===== src/rtl/axis_io_if.sv =====
// AXI-Stream bundle shared by the XADC sample sinks and the framed byte source.
// Width is set per instance; tlast is unused on the sample sinks.
interface axis_io #(
  parameter int DATA_W = 8
);
  logic              tvalid;
  logic              tready;
  logic              tlast;
  logic [DATA_W-1:0] tdata;

  modport master (output tvalid, output tdata, output tlast, input tready);
  modport slave  (input tvalid, input tdata, input tlast, output tready);
  modport Source (output tvalid, output tdata, output tlast, input tready);
  modport Sink   (input tvalid, input tdata, input tlast, output tready);
endinterface


===== src/rtl/xadc_sample_packetizer.sv =====
// Packs matched current/voltage samples into HDR,SEQ,CUR,VOL[,CSUM] byte frames.
// Define PACKETIZER_CHECKSUM_EN to append an XOR checksum byte to every frame.
module xadc_sample_packetizer #(
  parameter logic [7:0] HEADER_BYTE = 8'hA5
) (
  input  logic  clk,
  input  logic  rst,
  axis_io.Sink   current_sample,
  axis_io.Sink   voltage_sample,
  axis_io.Source packet_stream
);

  typedef enum logic [2:0] {
    IDLE  = 3'd0,
    HDR   = 3'd1,
    SEQ   = 3'd2,
    CUR_H = 3'd3,
    CUR_L = 3'd4,
    VOL_H = 3'd5,
    VOL_L = 3'd6
`ifdef PACKETIZER_CHECKSUM_EN
    , CSUM = 3'd7
`endif
  } state_t;

  state_t      state_r, state_s;
  logic [7:0]  seq_r, seq_s;
  logic [15:0] cur_r, cur_s;
  logic [15:0] vol_r, vol_s;
  logic        tvalid_r;
  logic        tlast_r;
  logic [7:0]  tdata_r;
  logic        take_s;
  logic        hs_s;

`ifdef PACKETIZER_CHECKSUM_EN
  function automatic logic [7:0] frame_csum(input logic [7:0] seq,
                                            input logic [15:0] cur,
                                            input logic [15:0] vol);
    frame_csum = seq ^ cur[15:8] ^ cur[7:0] ^ vol[15:8] ^ vol[7:0];
  endfunction
`endif

  function automatic logic [7:0] frame_byte(input state_t st,
                                            input logic [7:0] seq,
                                            input logic [15:0] cur,
                                            input logic [15:0] vol);
    case (st)
      HDR:     frame_byte = HEADER_BYTE;
      SEQ:     frame_byte = seq;
      CUR_H:   frame_byte = cur[15:8];
      CUR_L:   frame_byte = cur[7:0];
      VOL_H:   frame_byte = vol[15:8];
      VOL_L:   frame_byte = vol[7:0];
`ifdef PACKETIZER_CHECKSUM_EN
      CSUM:    frame_byte = frame_csum(seq, cur, vol);
`endif
      default: frame_byte = 8'h00;
    endcase
  endfunction

  function automatic logic is_last(input state_t st);
`ifdef PACKETIZER_CHECKSUM_EN
    is_last = (st == CSUM);
`else
    is_last = (st == VOL_L);
`endif
  endfunction

  // Both samples are taken in the same cycle, never one alone.
  assign take_s = !rst && (state_r == IDLE) &&
                  current_sample.tvalid && voltage_sample.tvalid;
  assign hs_s   = tvalid_r && packet_stream.tready;

  assign current_sample.tready = take_s;
  assign voltage_sample.tready = take_s;
  assign packet_stream.tvalid  = tvalid_r;
  assign packet_stream.tdata   = tdata_r;
  assign packet_stream.tlast   = tlast_r;

  // Next-state, sample capture and sequence update.
  always_comb begin
    state_s = state_r;
    seq_s   = seq_r;
    cur_s   = cur_r;
    vol_s   = vol_r;
    case (state_r)
      IDLE: begin
        if (take_s) begin
          cur_s   = current_sample.tdata;
          vol_s   = voltage_sample.tdata;
          state_s = HDR;
        end else begin
          state_s = IDLE;
        end
      end
      HDR:   if (hs_s) state_s = SEQ;   else state_s = HDR;
      SEQ:   if (hs_s) state_s = CUR_H; else state_s = SEQ;
      CUR_H: if (hs_s) state_s = CUR_L; else state_s = CUR_H;
      CUR_L: if (hs_s) state_s = VOL_H; else state_s = CUR_L;
      VOL_H: if (hs_s) state_s = VOL_L; else state_s = VOL_H;
`ifdef PACKETIZER_CHECKSUM_EN
      VOL_L: if (hs_s) state_s = CSUM;  else state_s = VOL_L;
      CSUM: begin
        if (hs_s) begin
          seq_s   = seq_r + 8'd1;
          state_s = IDLE;
        end else begin
          state_s = CSUM;
        end
      end
`else
      VOL_L: begin
        if (hs_s) begin
          seq_s   = seq_r + 8'd1;
          state_s = IDLE;
        end else begin
          state_s = VOL_L;
        end
      end
`endif
      default: state_s = IDLE;
    endcase
  end

  // Output bytes are registered from the next state so they hold while stalled.
  always_ff @(posedge clk) begin
    if (rst) begin
      state_r  <= IDLE;
      seq_r    <= 8'd0;
      cur_r    <= 16'd0;
      vol_r    <= 16'd0;
      tvalid_r <= 1'b0;
      tdata_r  <= 8'h00;
      tlast_r  <= 1'b0;
    end else begin
      state_r  <= state_s;
      seq_r    <= seq_s;
      cur_r    <= cur_s;
      vol_r    <= vol_s;
      tvalid_r <= (state_s != IDLE);
      tdata_r  <= frame_byte(state_s, seq_s, cur_s, vol_s);
      tlast_r  <= is_last(state_s);
    end
  end

endmodule


===== src/flat_wrapper.sv =====
// flat-port wrapper written by rule: the top's interface ports become plain ports
module xadc_sample_packetizer_flat 
#(
  parameter logic [7:0] HEADER_BYTE = 8'hA5
)
  (clk, rst, current_sample_tvalid, current_sample_tdata, current_sample_tlast, current_sample_tready, voltage_sample_tvalid, voltage_sample_tdata, voltage_sample_tlast, voltage_sample_tready, packet_stream_tvalid, packet_stream_tdata, packet_stream_tlast, packet_stream_tready);
  axis_io #(.DATA_W(16)) current_sample_i ();
  axis_io #(.DATA_W(16)) voltage_sample_i ();
  axis_io #(.DATA_W(8)) packet_stream_i ();
  input  logic clk;
  input  logic rst;
  input wire logic [$bits(current_sample_i.tvalid)-1:0] current_sample_tvalid;
  input wire logic [$bits(current_sample_i.tdata)-1:0] current_sample_tdata;
  input wire logic [$bits(current_sample_i.tlast)-1:0] current_sample_tlast;
  output wire logic [$bits(current_sample_i.tready)-1:0] current_sample_tready;
  input wire logic [$bits(voltage_sample_i.tvalid)-1:0] voltage_sample_tvalid;
  input wire logic [$bits(voltage_sample_i.tdata)-1:0] voltage_sample_tdata;
  input wire logic [$bits(voltage_sample_i.tlast)-1:0] voltage_sample_tlast;
  output wire logic [$bits(voltage_sample_i.tready)-1:0] voltage_sample_tready;
  output wire logic [$bits(packet_stream_i.tvalid)-1:0] packet_stream_tvalid;
  output wire logic [$bits(packet_stream_i.tdata)-1:0] packet_stream_tdata;
  output wire logic [$bits(packet_stream_i.tlast)-1:0] packet_stream_tlast;
  input wire logic [$bits(packet_stream_i.tready)-1:0] packet_stream_tready;
  assign current_sample_i.tvalid = current_sample_tvalid;
  assign current_sample_i.tdata = current_sample_tdata;
  assign current_sample_i.tlast = current_sample_tlast;
  assign current_sample_tready = current_sample_i.tready;
  assign voltage_sample_i.tvalid = voltage_sample_tvalid;
  assign voltage_sample_i.tdata = voltage_sample_tdata;
  assign voltage_sample_i.tlast = voltage_sample_tlast;
  assign voltage_sample_tready = voltage_sample_i.tready;
  assign packet_stream_tvalid = packet_stream_i.tvalid;
  assign packet_stream_tdata = packet_stream_i.tdata;
  assign packet_stream_tlast = packet_stream_i.tlast;
  assign packet_stream_i.tready = packet_stream_tready;
  xadc_sample_packetizer #(.HEADER_BYTE(HEADER_BYTE)) u_core (.clk(clk), .rst(rst), .current_sample(current_sample_i), .voltage_sample(voltage_sample_i), .packet_stream(packet_stream_i));
endmodule

===== config.mk =====
export PLATFORM = ihp-sg13g2
export DESIGN_NAME = xadc_sample_packetizer_flat
export DESIGN_NICKNAME = d
export VERILOG_FILES = /design/src/rtl/axis_io_if.sv /design/src/rtl/xadc_sample_packetizer.sv /design/src/flat_wrapper.sv
export SDC_FILE = /design/constraint.sdc
export NUM_CORES = 1
export LEC_CHECK = 0
export BUFFER_PORTS_ARGS = -buffer_cell sg13g2_buf_4
export CORE_MARGIN = 35
export CORE_UTILIZATION = 27
export CTS_CLUSTER_SIZE = 7
export DETAILED_ROUTE_END_ITERATION = 10
export GPL_TIMING_DRIVEN = 0
export PLACE_DENSITY = 0.51
export SLEW_MARGIN = 30
export SYNTH_ARGS = -nofsm -noshare
export SYNTH_HDL_FRONTEND = slang
export SYNTH_SLANG_ARGS = --single-unit

===== constraint.sdc =====
create_clock -name clk -period 2 [get_ports clk]
set_clock_uncertainty 0.1 [all_clocks]
set_input_delay 0.4 -clock clk [delete_from_list [all_inputs] [get_ports clk]]
set_output_delay 0.4 -clock clk [all_outputs]
set_load 0.01 [all_outputs]

## Word-level counts from Yosys, hierarchy flattened

Cells that the tools add are included.

- Flip-flop bits (word level): 53
- Bits of input ports: 39
- Output and inout port bits: 12
- Word-level logic and storage cells: 42

- Add/subtract/negate cells: 1
- Equal/unequal tests: 12
- Muxes and demuxes: 15
- Reduce and logical (&&, ||, !) cells: 7

Operators by type and width:

| kind | number |
|---|---|
| $mux W16 | 4 |
| $pmux W8 S6 | 1 |
| $pmux W3 S7 | 1 |
| $eq A3 B3 Y1 const B | 6 |
| $mux W8 | 2 |
| $eq A3 B2 Y1 const B | 4 |
| $add A8 B1 Y8 const B | 1 |
| $eq A3 B1 Y1 const B | 2 |
| $mux W3 | 2 |
| $logic_and A1 B1 Y1 | 4 |
| $mux W2 | 2 |
| $logic_not A3 Y1 | 1 |
| $mux W1 | 3 |
| $reduce_bool A3 Y1 | 1 |
| $logic_not A1 Y1 | 1 |

## Longest topological paths before layout

- Depth in word-level cells: 8
- Mapped depth: 7
- Gate-level depth less buffers: 6

## Least setup slack after synthesis

Ideal clock, no wire load.

- Path kind: input to output
- From: in rst
- To: out voltage_sample_tready
- Arrival time: 1087 ps
- Data required time: 1500 ps
- Slack: 413 ps
- Stages: 6
- Path buffers: 3
- Path through: buf_2 -> nor4_2 -> nand3_1 -> inv_2 -> buf_2 -> buf_1

- Word-level cells in the longest chain between the ends: 4

RTL lines:

| what | line | text |
|---|---|---|
| start, declared | flat_wrapper.sv:11 | `input logic rst;` |
| $logic_not A1 Y1 | xadc_sample_packetizer.sv:71 | `assign take_s = !rst && (state_r == IDLE) &&` |
| $logic_and A1 B1 Y1 (2 in series) | xadc_sample_packetizer.sv:71 |  |
| $logic_and A1 B1 Y1 | xadc_sample_packetizer.sv:72 | `current_sample.tvalid && voltage_sample.tvalid;` |
| end, declared | flat_wrapper.sv:19 | `output wire logic [$bits(voltage_sample_i.tready)-1:0] voltage_sample_tready;` |

No other way between the ends.

## Worst setup path in the final report

Same ends and word-level chain as after synthesis.

==> results by group <==
Finish
  • Share of layout cells above drive strength 1: 15.6%
  • Area grow syn2layout: 30.8%
  • Final-stage net count: 520
  • Final Util: 36.1%
  • Number of diodes: 0

Power
  • Leakage power: 775 nW
  • Largest vdd supply drop: 6.96 mV
  • PD cells: 331 mW/mm²

Detailed routing
  • Drt wl/cell: 26.6 µm
  • Vias: 2689
  • Number of detailed-route iterations in the first pass: 4
  • Initial drt markers: 100
  • Vias per cell: 5.58
  • Drc violations: 0
  • DRT Wirelength: 12.8 mm
  • Remaining antenna violation count: 0

Setup path
  • Slowest cell on the critical path: nor4_2
  • Worst Path Buf+Inv: 9
  • CP Data Required Time: 1500 ps
  • Critical-path cell list: buf_4 > buf_8 > nor4_2 > buf_1 > nand3_1 > buf_2 > inv_4 > buf_2 > buf_8 > buf_1 > buf_4
  • Crit Path Max Fanout: 8
  • Critical path endpoint category: primary output
  • Kind of start point of the critical path: input pin
  • CP top delay family: buffers and inverters
  • Worst stage delay on the critical path: 120 ps
  • Worst Path Arrival: 1390 ps
  • Crit Path Category: in -> out

Synthesis
  • Mapped Cells: 334
  • Synth Register Bits: 53
  • Largest area contributor in the synthesized netlist: dfrbpq_1
  • Synth warnings: 1
  • Distinct cells, synth: 28
  • Leading post-synthesis cells by cell area: dfrbpq_1, nand2_1, a21oi_1
  • Top-area cell type share of the netlist area: 49.8%
  • Avg Inst Size Synth: 15.6 µm²
  • Register area share after synthesis: 49.8%
  • Cell Area, Synth: 0.00521 mm²

Global routing
  • Gr usage total: 4.00%
  • GR Overflow Total: 0
  • Largest net degree at the start of global routing: 9
  • First-pass GRT wire length: 19.7 mm
  • Antenna violations before repair: 0
  • Vias in the first global route: 2865

Floorplanning
  • Die Span Y: 209 µm
  • Row Count: 36
  • Top Ports: 51
  • Core Box Area: 0.0189 mm²
  • Well-Tap Cells: 0
  • Die width: 209 µm
  • Initial Util: 27.6%
  • Die Area: 0.0437 mm²

STA
  • Fmax: 528 MHz
  • Final Hold Slack: 198 ps
  • Max-fanout violation count: 0
  • Tightest Pin Transition: 268 ps
  • Final min period: 1890 ps
  • Final Hold Vio Count: 0
  • Crit share post-route: 94.7%
  • Rel. slew slack: 89.3%
  • Final setup vio count: 0
  • RSZ-0062 raised after global routing: false
  • Max Slew Vio Count: 0

Clock network
  • TritonCTS clock tree: built
  • Post-CTS Hold Fix Bufs: 0
  • Cts bufs inserted: 9
  • Clock slew at reported path FFs: 30 ps
  • Skew-Pair Late Insertion Delay: 180 ps
  • Clk root buf: buf_8
  • TritonCTS sink count: 53
  • Clock buffer depth: 2
  • H-tree Lvls: 3

Hold path
  • Worst min path class: reg -> reg

Place
  • # port buffers: 47
  • Final HPWL DP: 10.4 mm
  • GPL Wtd Cong: 0.496

Run
  • Max cap viols: 0

Outcome
  • Status: completed
==> placed cells by master, fill, tap and decap left out, drive strengths merged <==
| cell | Yosys | routed |
|---|---|---|
| a21o | 5 | 5 |
| a21oi | 48 | 48 |
| a221oi | 7 | 7 |
| a22oi | 5 | 5 |
| and2 | 6 | 6 |
| and3 | 7 | 7 |
| buf | 23 | 116 |
| dfrbpq | 53 | 53 |
| inv | 11 | 14 |
| mux2 | 9 | 9 |
| nand2 | 69 | 69 |
| nand2b | 4 | 4 |
| nand3 | 21 | 21 |
| nand4 | 5 | 5 |
| nor2 | 15 | 15 |
| nor2b | 11 | 11 |
| nor3 | 2 | 2 |
| nor4 | 2 | 2 |
| o21ai | 19 | 19 |
| or2 | 2 | 2 |
| tiehi | 1 | 53 |
| xnor2 | 5 | 5 |
| xor2 | 4 | 4 |
==> Yosys cell counts <==
cell type,number
buf_2,9
buf_8,1
nor2_1,15
dfrbpq_1,53
nand2_1,69
o21ai_1,19
nand3_1,21
inv_1,10
buf_4,1
nor4_2,2
xor2_1,4
inv_2,1
nand4_1,5
xnor2_1,5
nand2b_1,3
mux2_1,9
and2_1,6
a21o_1,5
nor3_1,2
and3_1,7
buf_1,12
or2_1,2
a221oi_1,7
nand2b_2,1
nor2b_1,11
tiehi,1
a22oi_1,5
a21oi_1,48
==> registers in the layout, indices dropped and copies added, names as in the netlist <==
register and flops:
u_core.packet_stream.tdata 8, u_core.cur_r 16, u_core.seq_r 8, u_core.packet_stream.tvalid 1, u_core.packet_stream.tlast 1, u_core.state_r 3
u_core.vol_r 16
==> metrics by stage <==
stage	std cells	TNS [ps]	power [mW]	setup slack [ps]	instance area (µm²)
after global placement	433	0	1.65	58.2	6270
after CTS	480	0	2.28	17.3	6770
after detailed placement	455	-536	1.66	-276	6430
final	482	0	2.26	107	6820
after global routing	482	0	2.35	12.1	6820
after floorplan	386	0	1.58	413	5590
==> worst reg2reg max path: cells and delay by family, from the launching register on <==
family / cells / stage delay, ps
compound gates: 3 / 270
buf+inv: 11 / 770
flops: 1 / 180
simple gates: 2 / 290
==> cells by family (layout without fill, tap and decap cells) <==
family,Yosys count,count (layout),synth area share [%]
xor gates and xnor gates,9,9,2.51
muxes,9,9,3.13
buffers and inverters,34,130,5.15
DFF,53,53,49.8
AOI/OAI and AO/OA,84,84,15.9
other,1,53,0.139
and+or+nand+nor,144,144,23.4
==> area by class of cell <==
type                    instances  area [µm²]
repair buffers                 84         985
clock inverters                 3        16.3
multi-input cells             246        2350
flip-flops and latches         53        2600
tie cells                      53         385
inverters                      11        65.3
clock buffers                   9         212
fillers                      1264       12100
plain buffers                  23         212
==> routing by layer <==
metal / track usage, % / vias up / routed length (µm)
Metal5: 0 / - / 0
Metal4: 0 / 0 / 786
Metal3: 6.51 / 88 / 5930
Metal2: 9.83 / 1170 / 6110
Metal1: - / 1431 / -
==> power by group <==
group / switching, mW / internal (mW) / total (mW)
clock: 0.257 / 0.336 / 0.594
sequential: 0.0108 / 1.47 / 1.48
combinational: 0.0973 / 0.0886 / 0.186
==> final timing paths <==
check,depth (start not counted),slack (ps),start,to
setup reg to reg,16,250,u_core.state_r[2],u_core.packet_stream.tdata[7]
hold / removal,2,200,u_core.cur_r[1],u_core.cur_r[1]
hold reg to reg,2,200,u_core.cur_r[1],u_core.cur_r[1]
setup / recovery,11,110,rst,voltage_sample_tready
==> what timing repair did <==
item,in CTS,in global routing
resized for setup,5,4
pin swaps,2,3
setup buffers,13,3
endpoints found under the setup margin,1,2
No activity file was read; power rests on OpenSTA's default activity.
